This run uses the ASAP7 PDK with modified .lib files. The gates' delay, capacitance and power values were changed, so the results differ from those of the original ASAP7. The other PDK files (.lef, .gds, wire RC) are unchanged.

`src/rtl/uart_rx_if.sv`:
```
// Byte handshake between the UART receiver and its consumer.
// The receiver (master) presents data_out/data_valid; the consumer (slave)
// answers with data_ready. A byte is consumed on a cycle where both are high.
interface uart_rx_if;
   logic [7:0] data_out;
   logic       data_valid;
   logic       data_ready;

   modport master (output data_out, output data_valid, input data_ready);
   modport slave  (input data_out, input data_valid, output data_ready);
endinterface

```
`src/rtl/uart_rx.sv`:
```
// 8N1 UART receiver with mid-bit sampling and a valid/ready byte output.
// rx_io is double-flopped into the clk domain. Each start edge is confirmed
// at half a bit time, and every later bit is sampled one full bit time apart.
// A stop bit that samples low raises a one-cycle frame_error pulse and the
// byte is dropped. The receiver re-arms only after the line has been seen high.
// Optional feature: define UART_RX_OVERRUN_EN to keep the unconsumed byte and
// raise a sticky overrun flag. Without it, a new byte overwrites data_out.
module uart_rx #(
   parameter int CLK_FREQ  = 50_000_000,
   parameter int BAUD_RATE = 115200
) (
   input  logic      clk,
   input  logic      rst_n,
   input  logic      rx_io,
   uart_rx_if.master rx_bus,
   output logic      frame_error,
   output logic      overrun,
   output logic      busy
);

   localparam int          CLK_PER_BIT  = CLK_FREQ / BAUD_RATE;
   localparam int          HALF_BIT     = CLK_PER_BIT / 2;
   localparam logic [11:0] LP_BIT_LAST  = 12'(CLK_PER_BIT - 1);
   localparam logic [11:0] LP_HALF_LAST = 12'(HALF_BIT - 1);

   typedef enum logic [1:0] {S_IDLE, S_START, S_DATA, S_STOP} state_t;

   state_t      r_state;
   state_t      w_state_nxt;
   logic [1:0]  r_sync;
   logic        w_rx_s;
   logic [11:0] r_cnt;
   logic [2:0]  r_idx;
   logic [7:0]  r_shift;
   logic        r_armed;
   logic [7:0]  r_data_out;
   logic        r_data_valid;
   logic        r_frame_error;
   logic        w_cnt_clr;
   logic        w_sample_bit;
   logic        w_stop_tick;
   logic        w_deliver;
   logic        w_handshake;

   assign w_rx_s      = r_sync[1];
   assign w_deliver   = w_stop_tick & w_rx_s;
   assign w_handshake = r_data_valid & rx_bus.data_ready;

   assign rx_bus.data_out   = r_data_out;
   assign rx_bus.data_valid = r_data_valid;
   assign frame_error       = r_frame_error;
   assign busy              = (r_state != S_IDLE);

   // Two-flop synchronizer for the asynchronous serial line; idles high.
   always_ff @(posedge clk or negedge rst_n) begin
      if (!rst_n) r_sync <= 2'b11;
      else        r_sync <= {r_sync[0], rx_io};
   end

   // FSM state register.
   always_ff @(posedge clk or negedge rst_n) begin
      if (!rst_n) r_state <= S_IDLE;
      else        r_state <= w_state_nxt;
   end

   // Next-state logic and the bit-timing strobes.
   always_comb begin
      w_state_nxt  = r_state;
      w_cnt_clr    = 1'b0;
      w_sample_bit = 1'b0;
      w_stop_tick  = 1'b0;
      case (r_state)
         S_IDLE: begin
            w_cnt_clr = 1'b1;
            if (r_armed && !w_rx_s) w_state_nxt = S_START;
         end
         S_START: begin
            if (r_cnt == LP_HALF_LAST) begin
               w_cnt_clr   = 1'b1;
               w_state_nxt = w_rx_s ? S_IDLE : S_DATA;
            end
         end
         S_DATA: begin
            if (r_cnt == LP_BIT_LAST) begin
               w_cnt_clr    = 1'b1;
               w_sample_bit = 1'b1;
               if (r_idx == 3'd7) w_state_nxt = S_STOP;
            end
         end
         S_STOP: begin
            if (r_cnt == LP_BIT_LAST) begin
               w_cnt_clr   = 1'b1;
               w_stop_tick = 1'b1;
               w_state_nxt = S_IDLE;
            end
         end
         default: w_state_nxt = S_IDLE;
      endcase
   end

   // Bit timer, bit index, shift register and the idle re-arm flag.
   always_ff @(posedge clk or negedge rst_n) begin
      if (!rst_n) begin
         r_cnt   <= 12'd0;
         r_idx   <= 3'd0;
         r_shift <= 8'h00;
         r_armed <= 1'b0;
      end else begin
         r_cnt <= w_cnt_clr ? 12'd0 : r_cnt + 12'd1;
         if (r_state == S_START)  r_idx <= 3'd0;
         else if (w_sample_bit)   r_idx <= r_idx + 3'd1;
         if (w_sample_bit) r_shift[r_idx] <= w_rx_s;
         // Arm only once the line is seen high in IDLE, so a held break never retriggers.
         if (r_state != S_IDLE) r_armed <= 1'b0;
         else if (w_rx_s)       r_armed <= 1'b1;
      end
   end

   // Frame error pulse: asserted for the single cycle after a low stop sample.
   always_ff @(posedge clk or negedge rst_n) begin
      if (!rst_n) r_frame_error <= 1'b0;
      else        r_frame_error <= w_stop_tick & ~w_rx_s;
   end

`ifdef UART_RX_OVERRUN_EN
   logic r_overrun;
   logic w_blocked;

   assign w_blocked = r_data_valid & ~rx_bus.data_ready;
   assign overrun   = r_overrun;

   // Output register: a byte arriving while the old one is still waiting is dropped and flagged.
   always_ff @(posedge clk or negedge rst_n) begin
      if (!rst_n) begin
         r_data_out   <= 8'h00;
         r_data_valid <= 1'b0;
         r_overrun    <= 1'b0;
      end else begin
         if (w_deliver && w_blocked) r_overrun <= 1'b1;
         else if (w_handshake)       r_overrun <= 1'b0;
         if (w_deliver && !w_blocked) begin
            r_data_out   <= r_shift;
            r_data_valid <= 1'b1;
         end else if (w_handshake) begin
            r_data_valid <= 1'b0;
         end
      end
   end
`else
   assign overrun = 1'b0;

   // Output register: the newest byte always wins, even if the last one was not taken.
   always_ff @(posedge clk or negedge rst_n) begin
      if (!rst_n) begin
         r_data_out   <= 8'h00;
         r_data_valid <= 1'b0;
      end else if (w_deliver) begin
         r_data_out   <= r_shift;
         r_data_valid <= 1'b1;
      end else if (w_handshake) begin
         r_data_valid <= 1'b0;
      end
   end
`endif

endmodule

```
`src/flat_wrapper.sv`:
```
// flat-port wrapper written by rule: the top's interface ports become plain ports
module uart_rx_flat 
#(
   parameter int CLK_FREQ  = 50_000_000,
   parameter int BAUD_RATE = 115200
)
  (clk, rst_n, rx_io, frame_error, overrun, busy, rx_bus_data_out, rx_bus_data_valid, rx_bus_data_ready);
  uart_rx_if rx_bus_i ();
  input  logic clk;
  input  logic rst_n;
  input  logic rx_io;
  output logic frame_error;
  output logic overrun;
  output logic busy;
  output wire logic [$bits(rx_bus_i.data_out)-1:0] rx_bus_data_out;
  output wire logic [$bits(rx_bus_i.data_valid)-1:0] rx_bus_data_valid;
  input wire logic [$bits(rx_bus_i.data_ready)-1:0] rx_bus_data_ready;
  assign rx_bus_data_out = rx_bus_i.data_out;
  assign rx_bus_data_valid = rx_bus_i.data_valid;
  assign rx_bus_i.data_ready = rx_bus_data_ready;
  uart_rx #(.CLK_FREQ(CLK_FREQ), .BAUD_RATE(BAUD_RATE)) u_core (.clk(clk), .rst_n(rst_n), .rx_io(rx_io), .rx_bus(rx_bus_i), .frame_error(frame_error), .overrun(overrun), .busy(busy));
endmodule
```
`config.mk`:
```
export PLATFORM = asap7
export DESIGN_NAME = uart_rx_flat
export DESIGN_NICKNAME = d
export VERILOG_FILES = /design/src/rtl/uart_rx_if.sv /design/src/rtl/uart_rx.sv /design/src/flat_wrapper.sv
export SDC_FILE = /design/constraint.sdc
export NUM_CORES = 1
export LEC_CHECK = 0
export BC_NLDM_LIB_FILES = /design/modified/asap7sc7p5t_AO_RVT_FF_nldm_211120.lib /design/modified/asap7sc7p5t_INVBUF_RVT_FF_nldm_220122.lib /design/modified/asap7sc7p5t_OA_RVT_FF_nldm_211120.lib /design/modified/asap7sc7p5t_SIMPLE_RVT_FF_nldm_211120.lib /design/modified/asap7sc7p5t_SEQ_RVT_FF_nldm_220123.lib
export BUFFER_PORTS_ARGS = -buffer_cell BUFx4_ASAP7_75t_R
export CORE_MARGIN = 2
export CORE_UTILIZATION = 25
export CORNER = BC
export CTS_CLUSTER_SIZE = 10
export DETAILED_ROUTE_END_ITERATION = 10
export PLACE_DENSITY_LB_ADDON = 0.3
export SLEW_MARGIN = 10
export SYNTH_ARGS = -nofsm -noshare
export SYNTH_HDL_FRONTEND = slang
export SYNTH_SLANG_ARGS = --single-unit
```
`constraint.sdc`:
```
# times in ps, capacitances in fF
create_clock -name clk -period 844 [get_ports clk]
set_input_delay 168.8 -clock clk [delete_from_list [all_inputs] [get_ports clk]]
set_output_delay 168.8 -clock clk [all_outputs]
set_load 2 [all_outputs]
```
`asap7_excerpts/config.mk`:
```
# Excerpt of asap7/config.mk
# The design's config.mk overrides what is set with ?=.
export DONT_USE_CELLS          = *x1p*_ASAP7* *xp*_ASAP7*
export DONT_USE_CELLS          += SDF* ICG*
export IO_PLACER_H             ?= M4
export IO_PLACER_V             ?= M5
export PLACE_DENSITY ?= 0.60
export MIN_ROUTING_LAYER       ?= M2
export MIN_CLK_ROUTING_LAYER   ?= M4
export MAX_ROUTING_LAYER       ?= M7
```
`asap7_excerpts/tech.lef`:
```
# Excerpt of asap7/lef/asap7_tech_1x_201209.lef
LAYER M1
  TYPE ROUTING ;
  DIRECTION VERTICAL ;
  PITCH 0.036 ;
  WIDTH 0.018 ;
END M1
LAYER M2
  TYPE ROUTING ;
  DIRECTION HORIZONTAL ;
  WIDTH 0.018 ;
  PITCH 0.045 0.036 ;
END M2
LAYER M3
  TYPE ROUTING ;
  DIRECTION VERTICAL ;
  PITCH 0.036 ;
  WIDTH 0.018 ;
END M3
LAYER M4
  TYPE ROUTING ;
  DIRECTION HORIZONTAL ;
  PITCH 0.048 ;
  WIDTH 0.024 ;
END M4
LAYER M5
  TYPE ROUTING ;
  DIRECTION VERTICAL ;
  PITCH 0.048 ;
  WIDTH 0.024 ;
END M5
LAYER M6
  TYPE ROUTING ;
  DIRECTION HORIZONTAL ;
  PITCH 0.064 ;
  WIDTH 0.032 ;
END M6
LAYER M7
  TYPE ROUTING ;
  DIRECTION VERTICAL ;
  PITCH 0.064 ;
  WIDTH 0.032 ;
  TYPE ROUTING ;
  DIRECTION VERTICAL ;
END M7
# Excerpt of asap7/lef/asap7sc7p5t_28_R_1x_220121a.lef
SITE asap7sc7p5t
  CLASS CORE ;
  SIZE 0.054 BY 0.270 ;
END asap7sc7p5t
```
`asap7_excerpts/setRC.tcl`:
```
# Excerpt of asap7/setRC.tcl
# Resistance in kohm and capacitance in fF, per um of wire. Final timing uses extracted values instead.
set_layer_rc -layer M2 -resistance 4.62311E-02 -capacitance 1.84542E-01
set_layer_rc -layer M3 -resistance 3.63251E-02 -capacitance 1.53955E-01
set_layer_rc -layer M4 -resistance 2.03083E-02 -capacitance 1.89434E-01
set_layer_rc -layer M5 -resistance 1.93005E-02 -capacitance 1.71593E-01
set_layer_rc -layer M6 -resistance 1.18619E-02 -capacitance 1.76146E-01
set_layer_rc -layer M7 -resistance 1.25311E-02 -capacitance 1.47030E-01
set_wire_rc -signal -resistance 3.23151E-02 -capacitance 1.73323E-01
set_wire_rc -clock -resistance 5.13971E-02 -capacitance 1.44549E-01
```
`asap7_excerpts/modified/cells.lib`:
```
/* modified .lib (not the original values) */
/* An excerpt, not the whole library; the values are the modified ones that the flow read. Cells:
   for some kinds of gate, the type with the most instances after synthesis of the first run. It
   also covers part of the worst setup path after layout of the first run. Some of that path's arcs
   have their delay table, with only the index points near the path's slews and loads. Further
   tables are examples, with their first few index points only. All files have the units and
   conditions of the first. Everything else is left out. */
/* /design/modified/asap7sc7p5t_AO_RVT_FF_nldm_211120.lib (modified) */
library (asap7sc7p5t_AO_RVT_FF_nldm_211120) {
  delay_model : table_lookup;
  capacitive_load_unit (1,ff);
  leakage_power_unit : "1pW";
  time_unit : "1ps";
  voltage_unit : "1V";
  input_threshold_pct_fall : 50;
  input_threshold_pct_rise : 50;
  nom_voltage : 0.77;
  output_threshold_pct_fall : 50;
  output_threshold_pct_rise : 50;
  slew_lower_threshold_pct_fall : 10;
  slew_lower_threshold_pct_rise : 10;
  slew_upper_threshold_pct_fall : 90;
  slew_upper_threshold_pct_rise : 90;
  lu_table_template (delay_template_7x7_x1) {
    variable_1 : input_net_transition;
    variable_2 : total_output_net_capacitance;
  }
  power_lut_template (power_template_7x7_x1) {
    variable_1 : input_transition_time;
    variable_2 : total_output_net_capacitance;
  }
  cell (AOI21x1_ASAP7_75t_R) {
    area : 0.11664;
    leakage_power () {
      value : 38.7804;
    }
    pin (Y) {
      direction : output;
      function : "(!A1 * !B) + (!A2 * !B)";
      timing () {
        related_pin : "A1";
        timing_sense : negative_unate;
        timing_type : combinational;
        cell_rise (delay_template_7x7_x1) {
          index_1 ("5, 10");
          index_2 ("0.36, 0.72");
          values ( \
            "7.22145, 8.47529", \
            "8.3591, 9.75299" \
          );
        }
      }
      internal_power () {
        related_pin : "B";
        when : "(!A1 * !A2)";
        rise_power (power_template_7x7_x1) {
          index_1 ("5, 10");
          index_2 ("0.36, 0.72");
          values ( \
            "0.224112, 0.227412", \
            "0.22034, 0.222171" \
          );
        }
      }
    }
    pin (A1) {
      direction : input;
      capacitance : 1.09102;
    }
    pin (A2) {
      direction : input;
      capacitance : 0.958998;
    }
    pin (B) {
      direction : input;
      capacitance : 1.09263;
    }
  }
}
/* /design/modified/asap7sc7p5t_INVBUF_RVT_FF_nldm_220122.lib (modified) */
library (asap7sc7p5t_INVBUF_RVT_FF_nldm_211120) {
  lu_table_template (delay_template_7x7_x1) {
    variable_1 : input_net_transition;
    variable_2 : total_output_net_capacitance;
  }
  cell (BUFx2_ASAP7_75t_R) {
    area : 0.0729;
    leakage_power () {
      value : 54.7965;
    }
    pin (Y) {
      direction : output;
      function : "A";
    }
    pin (A) {
      direction : input;
      capacitance : 0.605894;
    }
  }
  cell (BUFx4_ASAP7_75t_R) {
    area : 0.10206;
    pin (Y) {
      direction : output;
      function : "A";
      timing () {
        related_pin : "A";
        timing_sense : positive_unate;
        timing_type : combinational;
        cell_rise (delay_template_7x7_x1) {
          index_1 ("20, 40, 80");
          index_2 ("2.88, 5.76");
          values ( \
            "22.6094, 25.2545", \
            "27.7883, 30.476", \
            "34.7753, 37.6131" \
          );
        }
      }
    }
    pin (A) {
      direction : input;
      capacitance : 0.611064;
    }
  }
  cell (INVx1_ASAP7_75t_R) {
    area : 0.04374;
    leakage_power () {
      value : 17.6127;
    }
    pin (Y) {
      direction : output;
      function : "!A";
      timing () {
        related_pin : "A";
        timing_sense : negative_unate;
        timing_type : combinational;
        cell_rise (delay_template_7x7_x1) {
          index_1 ("5, 10");
          index_2 ("0.72, 1.44, 2.88");
          values ( \
            "5.97175, 8.24243, 12.6888", \
            "7.67116, 10.176, 14.6023" \
          );
        }
      }
    }
    pin (A) {
      direction : input;
      capacitance : 0.670042;
    }
  }
}
/* /design/modified/asap7sc7p5t_OA_RVT_FF_nldm_211120.lib (modified) */
library (asap7sc7p5t_OA_RVT_FF_nldm_211120) {
  lu_table_template (delay_template_7x7_x1) {
    variable_1 : input_net_transition;
    variable_2 : total_output_net_capacitance;
  }
  cell (OAI21x1_ASAP7_75t_R) {
    area : 0.11664;
    leakage_power () {
      value : 38.4613;
    }
    pin (Y) {
      direction : output;
      function : "(!A1 * !A2) + (!B)";
      timing () {
        related_pin : "A1";
        timing_sense : negative_unate;
        timing_type : combinational;
        cell_rise (delay_template_7x7_x1) {
          index_1 ("5, 10");
          index_2 ("0.72, 1.44");
          values ( \
            "8.69147, 10.8756", \
            "10.4077, 12.5576" \
          );
        }
      }
    }
    pin (A1) {
      direction : input;
      capacitance : 0.966584;
    }
    pin (A2) {
      direction : input;
      capacitance : 0.841558;
    }
    pin (B) {
      direction : input;
      capacitance : 1.07553;
    }
  }
}
/* /design/modified/asap7sc7p5t_SIMPLE_RVT_FF_nldm_211120.lib (modified) */
library (asap7sc7p5t_SIMPLE_RVT_FF_nldm_250407) {
  lu_table_template (delay_template_7x7) {
    variable_1 : input_net_transition;
    variable_2 : total_output_net_capacitance;
  }
  power_lut_template (power_template_7x7) {
    variable_1 : input_transition_time;
    variable_2 : total_output_net_capacitance;
  }
  cell (AND3x1_ASAP7_75t_R) {
    area : 0.08748;
    cell_leakage_power : 25.1481;
    leakage_power () {
      value : 25.1481;
    }
    pin (Y) {
      direction : output;
      function : "(A * B * C)";
      timing () {
        related_pin : "A";
        timing_sense : positive_unate;
        timing_type : combinational;
        cell_rise (delay_template_7x7) {
          index_1 ("5, 10, 20");
          index_2 ("0.72, 1.44");
          values ( \
            "17.4775, 20.318", \
            "18.8708, 21.6956", \
            "21.6328, 24.4724" \
          );
        }
      }
      internal_power () {
        related_pin : "C";
        rise_power (power_template_7x7) {
          index_1 ("5, 10");
          index_2 ("0.72, 1.44, 2.88");
          values ( \
            "0.420065, 0.431472, 0.445238", \
            "0.407679, 0.418963, 0.432772" \
          );
        }
      }
    }
    pin (A) {
      direction : input;
      capacitance : 0.620656;
    }
    pin (B) {
      direction : input;
      capacitance : 0.581825;
    }
    pin (C) {
      direction : input;
      capacitance : 0.613146;
    }
  }
  cell (NAND2x1_ASAP7_75t_R) {
    area : 0.08748;
    cell_leakage_power : 36.5114;
    leakage_power () {
      value : 36.5114;
    }
    pin (Y) {
      direction : output;
      function : "(!A) + (!B)";
      timing () {
        related_pin : "A";
        timing_sense : negative_unate;
        timing_type : combinational;
        cell_rise (delay_template_7x7) {
          index_1 ("40, 80");
          index_2 ("1.44, 2.88");
          values ( \
            "37.1879, 47.2714", \
            "50.6677, 63.9485" \
          );
        }
      }
    }
    pin (A) {
      direction : input;
      capacitance : 0.755286;
    }
    pin (B) {
      direction : input;
      capacitance : 0.756385;
    }
  }
  cell (NOR2x1_ASAP7_75t_R) {
    area : 0.08748;
    cell_leakage_power : 30.2761;
    leakage_power () {
      value : 30.2761;
    }
    pin (Y) {
      direction : output;
      function : "(!A * !B)";
      timing () {
        related_pin : "A";
        timing_sense : negative_unate;
        timing_type : combinational;
        cell_rise (delay_template_7x7) {
          index_1 ("5, 10");
          index_2 ("0.72, 1.44, 2.88");
          values ( \
            "8.23732, 10.5307, 15.0163", \
            "9.71692, 12.0835, 16.5916" \
          );
        }
      }
    }
    pin (A) {
      direction : input;
      capacitance : 0.784397;
    }
    pin (B) {
      direction : input;
      capacitance : 0.795017;
    }
  }
  cell (OR3x1_ASAP7_75t_R) {
    area : 0.08748;
    cell_leakage_power : 48.0524;
    leakage_power () {
      value : 48.0524;
    }
    pin (Y) {
      direction : output;
      function : "(A) + (B) + (C)";
      timing () {
        related_pin : "A";
        timing_sense : positive_unate;
        timing_type : combinational;
        cell_rise (delay_template_7x7) {
          index_1 ("5, 10");
          index_2 ("0.72, 1.44");
          values ( \
            "13.9797, 16.8925", \
            "15.9491, 18.8656" \
          );
        }
      }
    }
    pin (A) {
      direction : input;
      capacitance : 0.607936;
    }
    pin (B) {
      direction : input;
      capacitance : 0.570264;
    }
    pin (C) {
      direction : input;
      capacitance : 0.601029;
    }
  }
  cell (TIEHIx1_ASAP7_75t_R) {
    area : 0.04374;
    cell_leakage_power : 0.510259;
    leakage_power () {
      value : 0.510259;
    }
    pin (H) {
      direction : output;
      function : "1";
    }
  }
  cell (XOR2x2_ASAP7_75t_R) {
    area : 0.16038;
    cell_leakage_power : 80.4372;
    leakage_power () {
      value : 80.4372;
    }
    pin (Y) {
      direction : output;
      function : "(A * !B) + (!A * B)";
      timing () {
        related_pin : "A";
        timing_sense : non_unate;
        timing_type : combinational;
        cell_rise (delay_template_7x7) {
          index_1 ("5, 10, 20");
          index_2 ("1.44, 2.88, 5.76");
          values ( \
            "41.3088, 45.932, 53.802", \
            "43.9328, 48.5633, 56.4318", \
            "48.4963, 53.1307, 61.0041" \
          );
        }
      }
    }
    pin (A) {
      direction : input;
      capacitance : 0.776744;
    }
    pin (B) {
      direction : input;
      capacitance : 0.843757;
    }
  }
}
/* /design/modified/asap7sc7p5t_SEQ_RVT_FF_nldm_220123.lib (modified) */
library (asap7sc7p5t_SEQ_RVT_FF_nldm_220123) {
  lu_table_template (delay_template_7x7) {
    variable_1 : input_net_transition;
    variable_2 : total_output_net_capacitance;
  }
  power_lut_template (passive_power_template_7x1) {
    variable_1 : input_transition_time;
  }
  cell (DFFASRHQNx1_ASAP7_75t_R) {
    area : 0.37908;
    leakage_power () {
      value : 66.7348;
    }
    pin (QN) {
      direction : output;
      function : "IQN";
      timing () {
        related_pin : "CLK";
        timing_sense : non_unate;
        timing_type : rising_edge;
        cell_fall (delay_template_7x7) {
          index_1 ("20, 40");
          index_2 ("5.76, 11.52, 23.04");
          values ( \
            "66.1957, 83.1261, 113.323", \
            "70.7142, 87.655, 117.889" \
          );
        }
      }
    }
    pin (CLK) {
      direction : input;
      capacitance : 0.392459;
      internal_power () {
        when : "(!D * !RESETN * !SETN * !QN)";
        rise_power (passive_power_template_7x1) {
          index_1 ("5, 10, 20");
          values ( \
            "0.264255, 0.260431, 0.256728" \
          );
        }
      }
    }
    pin (D) {
      direction : input;
      capacitance : 0.486275;
    }
    pin (RESETN) {
      direction : input;
      capacitance : 0.626269;
    }
    pin (SETN) {
      direction : input;
      capacitance : 0.908279;
    }
    ff (IQN,IQNN) {
      clear : "!SETN";
      clocked_on : "CLK";
      next_state : "!D";
      preset : "!RESETN";
    }
  }
}
```
# results with the modified .lib
-- The excerpt's cells in the synthesized netlist of the first run
- instances and area (cell type ; count ; area (µm²)):
    DFFASRHQNx1 ; 38 ; 14.405
    INVx1 ; 22 ; 0.962
    AND3x1 ; 19 ; 1.662
    AOI21x1 ; 18 ; 2.100
    NAND2x1 ; 13 ; 1.137
    OR3x1 ; 10 ; 0.875
    BUFx2 ; 9 ; 0.656
    OAI21x1 ; 5 ; 0.583
    NOR2x1 ; 3 ; 0.262
    XOR2x2 ; 2 ; 0.321
    TIEHIx1 ; 1 ; 0.044
    types not in the excerpt (11) ; 46 ; 4.695
    all cells ; 186 ; 27.702

-- Cell delays on the worst setup path of the routed design of the first run
With extracted wires. A load is pins plus wire; the timer also models wire resistance, so a delay can differ from the table's value at that load.
- path kind: flip-flop to output port
- clock arrival at the launching flip-flop: 36.7 ps
- arc by arc (cell type ; timing arc ; transitions ; wire delay to the input (ps) ; slew at the input (ps) ; load capacitance (fF) ; arc delay (ps)):
    DFFASRHQNx1 ; CLK to QN ; rise to fall ; 0.0 ; 20.5 ; 6.18 ; 67.2
    NAND2x1 ; A to Y ; fall to rise ; 0.3 ; 47.9 ; 1.88 ; 43.1
    BUFx4 ; A to Y ; rise to rise ; 0.2 ; 47.4 ; 2.16 ; 28.4
- arrival time: 176.2 ps
- data required time: 675.2 ps
- path slack: 499.0 ps

# results with the modified .lib
==> results.md, run 1 <==
- RSZ-0062 raised after global routing: false
- DRC: 0
- Largest net degree at the start of global routing: 39
- Routed WL: 485 um
- CP Launch Type: flop
- DR vias/cell: 5.96
- Initial Util: between 20 and 30%
- Placer Congestion: between 0.5 and 0.6
- Vias in the first global route: between 1,500 and 2,000
- Gr ovfl total: 0
- Post-synthesis sequential area ratio: between 50% and 60%
- Detailed Place HPWL: 345 um
- Cell Chain, Critical Path: NAND2x1 > BUFx4
- Die ar.: 211 sq um
- CP Capture Type: output pin
- Port bufs: 14
- VDD IR max: 777 uV
- Post-synthesis xor/xnor area fraction: ~1.2%
- Fmax: between 2000 and 3000 MHz
- Nets: between 200 and 250
- Worst Path Max Fanout: 9
- Minimum clock period: 345 ps
- CTS tree: built
- Post-CTS setup buffers: 0
- Clock latency on the worst-skew pair: approximately 38 ps
- Vias: approximately 1,900
- Row count: 38
- CTS max path bufs: 2
- CTS buffer count: 5
- PD cells: about 3000 mW/mm^2
- Die height: between 10 and 15 um
- Slowest stage delay, CP: 67 ps
- Core area: roughly 110 sq um
- Antenna violation net count after detailed routing: 0
- LEAKAGE: 6.49 nW
- Hold-fix buffers, CTS: 0
- Worst-Margin Slew: about 130 ps
- CTS resizes: 0
- Post-synthesis adder-cell area fraction: 0%
- Synth warn: 1
- Outcome: finished clean
- Routed len/inst: about 1.6 um
- Ys async rst share: 100%
- Synth Area per Inst: 0.149 sq um
- Fin Setup TNS: 0 ps
- Clk pin slew, worst setup/hold paths: between 20 and 25 ps
- Max_cap viols: 0
- Syn Inst Count: roughly 190
- Setup WS pre-CTS: between 500 and 600 ps
- I/O pins: 16
- Worst min-delay path category: reg2reg
- Commonest cells after routing, fill and taps aside: DFFASRHQNx1, TIEHIx1, INVx1
- Worst Skew: ~3.7 ps
- Final setup fails: 0
- Critical path start-end classification: reg2out
- Worst Hold Slack: 34.0 ps
- Reg2reg setup slack: between 500 and 600 ps
- Die outline width: roughly 15 um
- Initial DRC count: approximately 80
- Final Cycle Share: about two fifths
- Pins Over Slew Limit: 0
- Htree depth: 2
- Mapped cell area: around 28 sq um
- Ratio of cells with drive above 1 in the final layout: about 15%
- Largest family of logic cells by synthesized area: simple AND/OR/NAND/NOR gates
- Synth-to-layout area growth: 19.1%
- Post-synthesis compound-gate area fraction: between 10% and 20%
- # clock sinks: 38
- Crit path arrival time: ~180 ps
- Top FF cell, synth: DFFASRHQNx1
- Headroom to the max-slew limit: 59.3%
- Drt pass-1 iters: 3
- CTS root buffer: BUFx2
- Netlist cell types: 22
- Simple-gate portion of the synthesized area: between 20 and 30%
- Req. time, crit path: roughly 680 ps
- GRT Overall Usage: under 10%
- Global-route wire length before repair: between 800 and 900 um
- # diodes: 0
- CP max-delay cell: DFFASRHQNx1
- Yosys reg bits: 38
- Final worst slack: roughly 500 ps
- Final-report hold violation count: 0
[critical path, delay by kind of cell (launching register included)]
family | cells | cell delay (ps)
AND/OR/NAND/NOR | 1 | 43
flip-flops | 1 | 67
buffers and inverters | 1 | 28
[worst paths after layout]
kind,start,cells after the start,to
worst min register to register,u_core.r_sync[0]$_DFF_PN1_,1,u_core.r_sync[1]$_DFF_PN1_
worst max-delay path,u_core.r_state[1]$_DFFE_PN0P_,2,busy
min in group asynchronous,rst_n,1,u_core.rx_bus.data_out[1]$_DFFE_PN0P_
worst min-delay path,u_core.r_sync[0]$_DFF_PN1_,1,u_core.r_sync[1]$_DFF_PN1_
worst max register to register,u_core.r_cnt[1]$_DFF_PN0_,5,u_core.r_cnt[10]$_DFF_PN0_
max in group asynchronous,rst_n,1,u_core.r_sync[0]$_DFF_PN1_
[power breakdown]
part / switching (mW) / total [mW] / internal (mW)
sequential: 0.00722 / 0.0449 / 0.0377
combinational: 0.0105 / 0.0226 / 0.0121
clock: 0.0198 / 0.0344 / 0.0145
total: 0.0376 / 0.102 / 0.0643
[Yosys cell counts (2+ instances only)]
| library cell | n | area share (%) |
|---|---|---|
| AND4x1 | 5 | 1.8 |
| OR2x2 | 3 | 0.95 |
| INVx1 | 22 | 3.5 |
| AO21x1 | 3 | 0.95 |
| OR4x1 | 9 | 3.3 |
| AO32x1 | 4 | 1.7 |
| DFFASRHQNx1 | 38 | 52 |
| OR3x1 | 10 | 3.2 |
| AOI21x1 | 18 | 7.6 |
| AND3x1 | 19 | 6.0 |
| BUFx2 | 9 | 2.4 |
| AND2x2 | 7 | 2.2 |
| NAND2x1 | 13 | 4.1 |
| NOR2x1 | 3 | 0.95 |
| OAI21x1 | 5 | 2.1 |
| AND5x1 | 11 | 4.6 |
| XOR2x2 | 2 | 1.2 |
[registers in the layout, summed over array words and instances, names as in the netlist, 2 cells and up]
name                    cells
u_core.r_cnt               12
u_core.r_state              2
u_core.rx_bus.data_out      8
u_core.r_sync               2
u_core.r_idx                3
u_core.r_shift              8
[routing by layer]
metal  global-route usage, %  wire length (um)  up-vias
M1                         -                 -      717
M3                      5.54               243       71
M5                     0.666                 8        0
M7                         0                 0        -
M2                      7.36               208     1057
M4                     0.985                24       13
M6                         0                 0        0
[metrics by stage]
| step | cells | utilization [%] | total power, mW | cell area [sq um] |
|---|---|---|---|---|
| finish | 312 | 30.8 | 0.102 | 33.0 |
| global route | 312 | 30.8 | 0.108 | 33.0 |
| CTS | 312 | 30.8 | 0.103 | 33.0 |
| detailed placement | 304 | 30.2 | 0.0687 | 32.3 |
| global placement | 304 | 30.2 | 0.0687 | 32.3 |
| floorplan | 223 | - | 0.0650 | 29.3 |
[area by class of cell]
class                           instances  area (sq um)
Tie cell                               39          1.71
Clock inverter                          1        0.0729
Sequential cell                        38          14.4
Clock buffer                            7         0.598
Fill cell                             505          73.9
Tap cell                               76          2.22
Multi-Input combinational cell        115          11.6
Inverter                               22         0.962
Timing Repair Buffer                   14          1.43
[logic make-up after synthesis]
| kind of cell | after synthesis |
|---|---|
| and+or+nand+nor | 81 |
| other | 2 |
| AOI/OAI and AO/OA | 32 |
| buffers and inverters | 31 |
| DFF | 38 |
| xor gates and xnor gates | 2 |
Note: power is estimated with default switching activity, not from simulation.
==> run 2: changes to the inputs <==
==> constraint.sdc (replaced) <==
# times in ps, capacitances in fF
create_clock -name clk -period 290 [get_ports clk]
set_input_delay 58 -clock clk [delete_from_list [all_inputs] [get_ports clk]]
set_output_delay 58 -clock clk [all_outputs]
set_load 2 [all_outputs]
# results with the modified .lib
==> run 2 against run 1 <==
Utilization up 1.0 points; clock power rose to 3.8 times the previous value; die area did not move; sequential power rose to 2.7 times the previous value; flip-flop and latch count unchanged; register-to-register slack got worse by 530 ps; non-clock buffer count is 10 higher; count of clock-buffer cells in the layout unchanged; via count grew 5.0%; worst hold slack got worse by 14 ps; critical path type is now reg2reg; largest cell class unchanged.
==> results.md, run 2 (same netlist as run 1, synthesis figures left out) <==
- Outcome: finished clean
- Row count: 38 (unchanged)
- Capturing point of the worst reg2reg path: u_core.r_cnt[10]$_DFF_PN0_
- Top reg by flops: u_core.r_cnt
- CTS tree: built
- Worst Skew: 3.74 ps (+0.0753 ps)
- Fin Setup TNS: 0 ps (unchanged)
- Post-CTS setup buffers: 0 (unchanged)
- PD cells: 10,100 mW/mm^2 (+230%)
- Synth-to-layout area growth: 23.1%
- Htree depth: 2 (unchanged)
- Final worst slack: 16.9 ps (-482 ps)
- Die outline width: 14.5 um (unchanged)
- Nets: 249 (+4.2%)
- DR WL M4: 32 um (+33%)
- GRT Overall Usage: 2.87% (-0.11 points)
- Initial DRC count: 77 (-6.1%)
- Clock latency on the worst-skew pair: 39 ps (about the same)
- R2r startpoint: u_core.r_cnt[1]$_DFF_PN0_
- Die height: 14.5 um (unchanged)
- Commonest cells after routing, fill and taps aside: DFFASRHQNx1, TIEHIx1, INVx1
- Hold-fix buffers, CTS: 0 (unchanged)
- Headroom to the max-slew limit: 69.4% (+10 points)
- I/O pins: 16 (unchanged)
- Antenna violation net count after detailed routing: 0 (unchanged)
- Detailed Place HPWL: 354 um (+2.7%)
- CTS root buffer: BUFx2
- Hold EP: u_core.r_sync[0]$_DFF_PN1_
- M3 wire len: 236 um (-2.9%)
- CTS buffer count: 5 (unchanged)
- Gr ovfl total: 0 (unchanged)
- Wl on M2: 215 um (+3.4%)
- Worst-Margin Slew: 98.1 ps (-32.1 ps)
- Min-Delay Path Depth: 1 (unchanged)
- CP Launch Type: flop
- Max_cap viols: 0 (unchanged)
- Worst reg-to-reg path cell count: 5 (unchanged)
- Req. time, crit path: 316 ps (-359 ps)
- RSZ-0062 raised after global routing: false
- Largest net degree at the start of global routing: 39 (unchanged)
- Setup WS pre-CTS: 18.9 ps (-522 ps)
- Top sig layer: M5
- Reg2reg setup slack: 17 ps (-526 ps)
- CTS resizes: 0 (unchanged)
- DR vias/cell: 6.06 (+1.7%)
- Global-route wire length before repair: 827 um (-3.2%)
- VDD IR max: 2930 uV (+280%)
- Final instance area: 34.1 sq um (+3.4%)
- Final-report hold violation count: 0 (unchanged)
- Worst min-delay path category: in2reg
- Routed WL: 490 um (+1.0%)
- DP Area: 33.2 sq um (+2.7%)
- # diodes: 0 (unchanged)
- # clock sinks: 38 (unchanged)
- Core area: 107 sq um (unchanged)
- Routed len/inst: 1.52 um (-2.1%)
- Worst Path Max Fanout: 4 (-5)
- DRC: 0 (unchanged)
- Max reg flops: 12 (unchanged)
- Fmax: about 3700 MHz
- Tot Pwr: 0.345 mW (+240%)
- Clk pin slew, worst setup/hold paths: 23 ps (+2 ps)
- Final Cycle Share: between 90% and 100%
- Placer Congestion: 0.546 (+2.5%)
- Ratio of cells with drive above 1 in the final layout: 18.7% (+3.4 points)
- Port bufs: 14 (unchanged)
- Vias: 1,950 (+5.0%)
- Vias in the first global route: 1,754 (+0.98%)
- CP Capture Type: flop
- Crit path arrival time: 299 ps (+123 ps)
- Worst Hold Slack: 20.4 ps (-13.7 ps)
- Die ar.: 211 sq um (unchanged)
- CTS max path bufs: 2 (unchanged)
- Drt pass-1 iters: 3 (unchanged)
- Hold path startpoint: rx_io
- Final setup fails: 0 (unchanged)
- Pins Over Slew Limit: 0 (unchanged)
- LEAKAGE: 7.40 nW (+14%)
- Critical path start-end classification: reg2reg
- Initial Util: 25.9% (unchanged)
- Minimum clock period: ~270 ps
[run 2: cell type report]
class | count | area [sq um]
clock buffers | 7 | 0.831
inverters | 22 | 0.962
clock inverters | 1 | 0.0875
multi-input cells | 115 | 11.6
tie cells | 39 | 1.71
well taps | 76 | 2.22
fillers | 528 | 72.8
flip-flops and latches | 38 | 14.4
repair buffers | 24 | 2.30
[run 2: per-layer routing]
layer | track usage [%] | up-vias
M7 | 0 | -
M3 | 5.63 | 83
M5 | 0.457 | 0
M4 | 1.08 | 9
M6 | 0 | 0
M2 | 6.76 | 1121
M1 | - | 737
[run 2: worst max path at each step]
| stage | start | to | slack (ps) | cells past startpoint |
|---|---|---|---|---|
| CTS | u_core.r_cnt[2]$_DFF_PN0_ | u_core.r_cnt[10]$_DFF_PN0_ | 17 | 5 |
| detailed placement | u_core.r_cnt[2]$_DFF_PN0_ | u_core.r_cnt[10]$_DFF_PN0_ | 19 | 5 |
| global placement | u_core.r_cnt[1]$_DFF_PN0_ | u_core.r_cnt[10]$_DFF_PN0_ | 22 | 5 |
| floorplan | u_core.r_cnt[1]$_DFF_PN0_ | u_core.r_cnt[10]$_DFF_PN0_ | 1 | 5 |
| finish | u_core.r_cnt[1]$_DFF_PN0_ | u_core.r_cnt[10]$_DFF_PN0_ | 17 | 5 |
| global route | u_core.r_cnt[2]$_DFF_PN0_ | u_core.r_cnt[10]$_DFF_PN0_ | 10 | 5 |
[run 2: worst max-delay path, cell delays in order, from the launching register on]
cell         delay, ps
DFFASRHQNx1         49
OR5x1               52
OR4x1               49
OR3x1               44
XOR2x2              51
AND2x2              16
[run 2: stage by stage]
| step | instances | utilization [%] |
|---|---|---|
| floorplan | 223 | - |
| global placement | 314 | 31.0 |
| detailed placement | 314 | 31.0 |
| CTS | 322 | 31.9 |
| global route | 322 | 31.9 |
| finish | 322 | 31.9 |
[run 2: report_power, final]
| part | internal (mW) | leakage (nW) | switching (mW) |
|---|---|---|---|
| combinational | 0.0472 | 5.58 | 0.0463 |
| sequential | 0.110 | 1.36 | 0.0101 |
| clock | 0.0700 | 0.460 | 0.0619 |
==> run 3: changes to the inputs <==
--- a/config.mk
+++ b/config.mk
@@ -7,7 +7,9 @@
 export LEC_CHECK = 0
 export BC_NLDM_LIB_FILES = /design/modified/asap7sc7p5t_AO_RVT_FF_nldm_211120.lib /design/modified/asap7sc7p5t_INVBUF_RVT_FF_nldm_220122.lib /design/modified/asap7sc7p5t_OA_RVT_FF_nldm_211120.lib /design/modified/asap7sc7p5t_SIMPLE_RVT_FF_nldm_211120.lib /design/modified/asap7sc7p5t_SEQ_RVT_FF_nldm_220123.lib
 export BUFFER_PORTS_ARGS = -buffer_cell BUFx4_ASAP7_75t_R
-export CORE_MARGIN = 2
+export CELL_PAD_IN_SITES_DETAIL_PLACEMENT = 1
+export CELL_PAD_IN_SITES_GLOBAL_PLACEMENT = 1
+export CORE_MARGIN = 1.2
 export CORE_UTILIZATION = 25
 export CORNER = BC
 export CTS_CLUSTER_SIZE = 10
# results with the modified .lib
==> run 3 against run 2 <==
Largest power group is now sequential cells; non-clock buffer count unchanged; routed wire length increased by 4.7%; utilization decreased by 0.40 points; final area decreased by 0.73%; via count decreased by 2.5%; cell count unchanged; maximum frequency decreased by 0.99%; first-iteration DRC count decreased by 52%; critical path depth unchanged; combinational power decreased by 2%; critical path type unchanged.
==> results.md, run 3 (same netlist as run 1, synthesis figures left out) <==
- Largest net degree at the start of global routing: 39 (unchanged)
- Ratio of cells with drive above 1 in the final layout: 18.7% (unchanged)
- Slowest stage delay, CP: 52 ps (about the same)
- Headroom to the max-slew limit: 69.6% (+0.29 points)
- # clock sinks: 38 (unchanged)
- Gr ovfl total: 0 (unchanged)
- DRC: 0 (unchanged)
- # placed instances: 314 (unchanged)
- CTS tree: built
- PD cells: 9210 mW/mm^2 (-9.0%)
- CP max-delay cell: OR5x1
- Clock latency on the worst-skew pair: 37 ps (-2 ps)
- CTS buffer count: 5 (unchanged)
- Post-CTS setup buffers: 0 (unchanged)
- Setup WS pre-CTS: 17.2 ps (-1.71 ps)
- FF/Latch Area: 14.4 sq um (unchanged)
- Nets: 249 (unchanged)
- CP bufs+invs: 0 (unchanged)
- Commonest cells after routing, fill and taps aside: DFFASRHQNx1, TIEHIx1, INVx1
- CP Capture Type: flop
- Vias in the first global route: 1,864 (+6.3%)
- Outcome: finished clean
- Initial DRC count: 37 (-52%)
- Hold-fix buffers, CTS: 0 (unchanged)
- Clk pin slew, worst setup/hold paths: 22 ps (about the same)
- Final Cycle Share: 95.1% (+0.94 points)
- Worst min-delay path category: in2reg
- Die ar.: 167 sq um (-21%)
- Max reg flops: 12 (unchanged)
- Fmax: 3630 MHz (-0.99%)
- Vias: 1,902 (-2.5%)
- # diodes: 0 (unchanged)
- Htree depth: 2 (unchanged)
- Worst Skew: 2.82 ps (-0.913 ps)
- Drt pass-1 iters: 2 (-1)
- Crit-path leading delay family: simple AND/OR/NAND/NOR gates
- Minimum clock period: 276 ps (+2.74 ps)
- Die outline width: 12.9 um (-11%)
- Placer Congestion: 0.553 (+1.2%)
- Top reg by flops: u_core.r_cnt
- Core area: 107 sq um (+0.52%)
- Pins Over Slew Limit: 0 (unchanged)
- DR vias/cell: 5.91 (-2.5%)
- CTS root buffer: BUFx2
- Max_cap viols: 0 (unchanged)
- Worst-Margin Slew: 97.2 ps (-0.918 ps)
- Initial Util: 25.8% (-0.13 points)
- Routed WL: 513 um (+4.7%)
- Final-report hold violation count: 0 (unchanged)
- CP Launch Type: flop
- DP Area: 33.2 sq um (unchanged)
- Global-route wire length before repair: 882 um (+6.7%)
- Final instance area: 33.9 sq um (-0.73%)
- Fillers: 623 (+18%)
- RSZ-0062 raised after global routing: false
- Finished Layout Cells: 322 (unchanged)
- Req. time, crit path: 313 ps (-3 ps)
- CTS max path bufs: 2 (unchanged)
- CTS resizes: 0 (unchanged)
- VDD IR max: 2090 uV (-28%)
- Detailed Place HPWL: 370 um (+4.6%)
- Antenna violation net count after detailed routing: 0 (unchanged)
- LEAKAGE: 7.25 nW (-2.1%)
- Final setup fails: 0 (unchanged)
- Port bufs: 14 (unchanged)
- Final worst slack: 14.2 ps (-2.74 ps)
- Synth-to-layout area growth: 22.2%
- Cell Chain, Critical Path: OR5x1 > OR4x1 > OR3x1 > XOR2x2 > AND2x2
- Crit path arrival time: 299 ps (about the same)
- I/O pins: 16 (unchanged)
- Fin Setup TNS: 0 ps (unchanged)
- GRT Overall Usage: 3.98% (+1.1 points)
- Critical path start-end classification: reg2reg
- Routed len/inst: 1.59 um (+4.7%)
- Worst Path Max Fanout: 4 (unchanged)
- Row count: 38 (unchanged)
- Multi-input gate area: 11.6 sq um (unchanged)
- Die height: 12.9 um (-11%)
[run 3: changes by cell type in the layout (fill, tap and decap cells not counted), sizes merged]
cell  change
INV       -1
BUF       +1
[run 3: final timing paths]
check                                            from                                    end  slack (ps)  cells past startpoint
max                         u_core.r_cnt[2]$_DFF_PN0_             u_core.r_cnt[10]$_DFF_PN0_          14                      5
min                                             rx_io             u_core.r_sync[0]$_DFF_PN1_          21                      1
max reg2reg                 u_core.r_cnt[2]$_DFF_PN0_             u_core.r_cnt[10]$_DFF_PN0_          14                      5
min reg2reg                u_core.r_sync[0]$_DFF_PN1_             u_core.r_sync[1]$_DFF_PN1_          34                      1
max in group asynchronous                       rst_n             u_core.r_sync[0]$_DFF_PN1_         228                      1
min in group asynchronous                       rst_n  u_core.rx_bus.data_out[2]$_DFFE_PN0P_          24                      1
[run 3: through the flow]
step | hold WS [ps] | util (%) | power [mW]
finish | 20.8 | 31.5 | 0.312
global route | 17.7 | 31.5 | 0.329
CTS | 19.9 | 31.5 | 0.316
detailed placement | 34.3 | 30.9 | 0.217
global placement | 33.9 | 30.9 | 0.215
floorplan | 29.9 | - | 0.189
[run 3: report_power, final]
| part | switching [mW] | total (mW) | internal, mW |
|---|---|---|---|
| clock | 0.0549 | 0.0994 | 0.0445 |
| combinational | 0.0448 | 0.0917 | 0.0468 |
| sequential | 0.0110 | 0.121 | 0.110 |
[run 3: area by class of cell]
cell class	count	area share (%)
sequential	38	42.5
multi-input combinational	115	34.2
timing repair buffer	24	6.80
tap	76	6.55
tie	39	5.04
inverter	22	2.84
clock buffer	8	1.98
[run 3: routing by layer]
metal  global-route usage, %  wire length [um]  part of all wire, %
M2                      8.75               212                   41
M3                      8.41               265                   52
M4                      1.37                26                  5.1
M5                     0.765                 7                  1.4
M6                         0                 0                    0
M7                         0                 0                    0
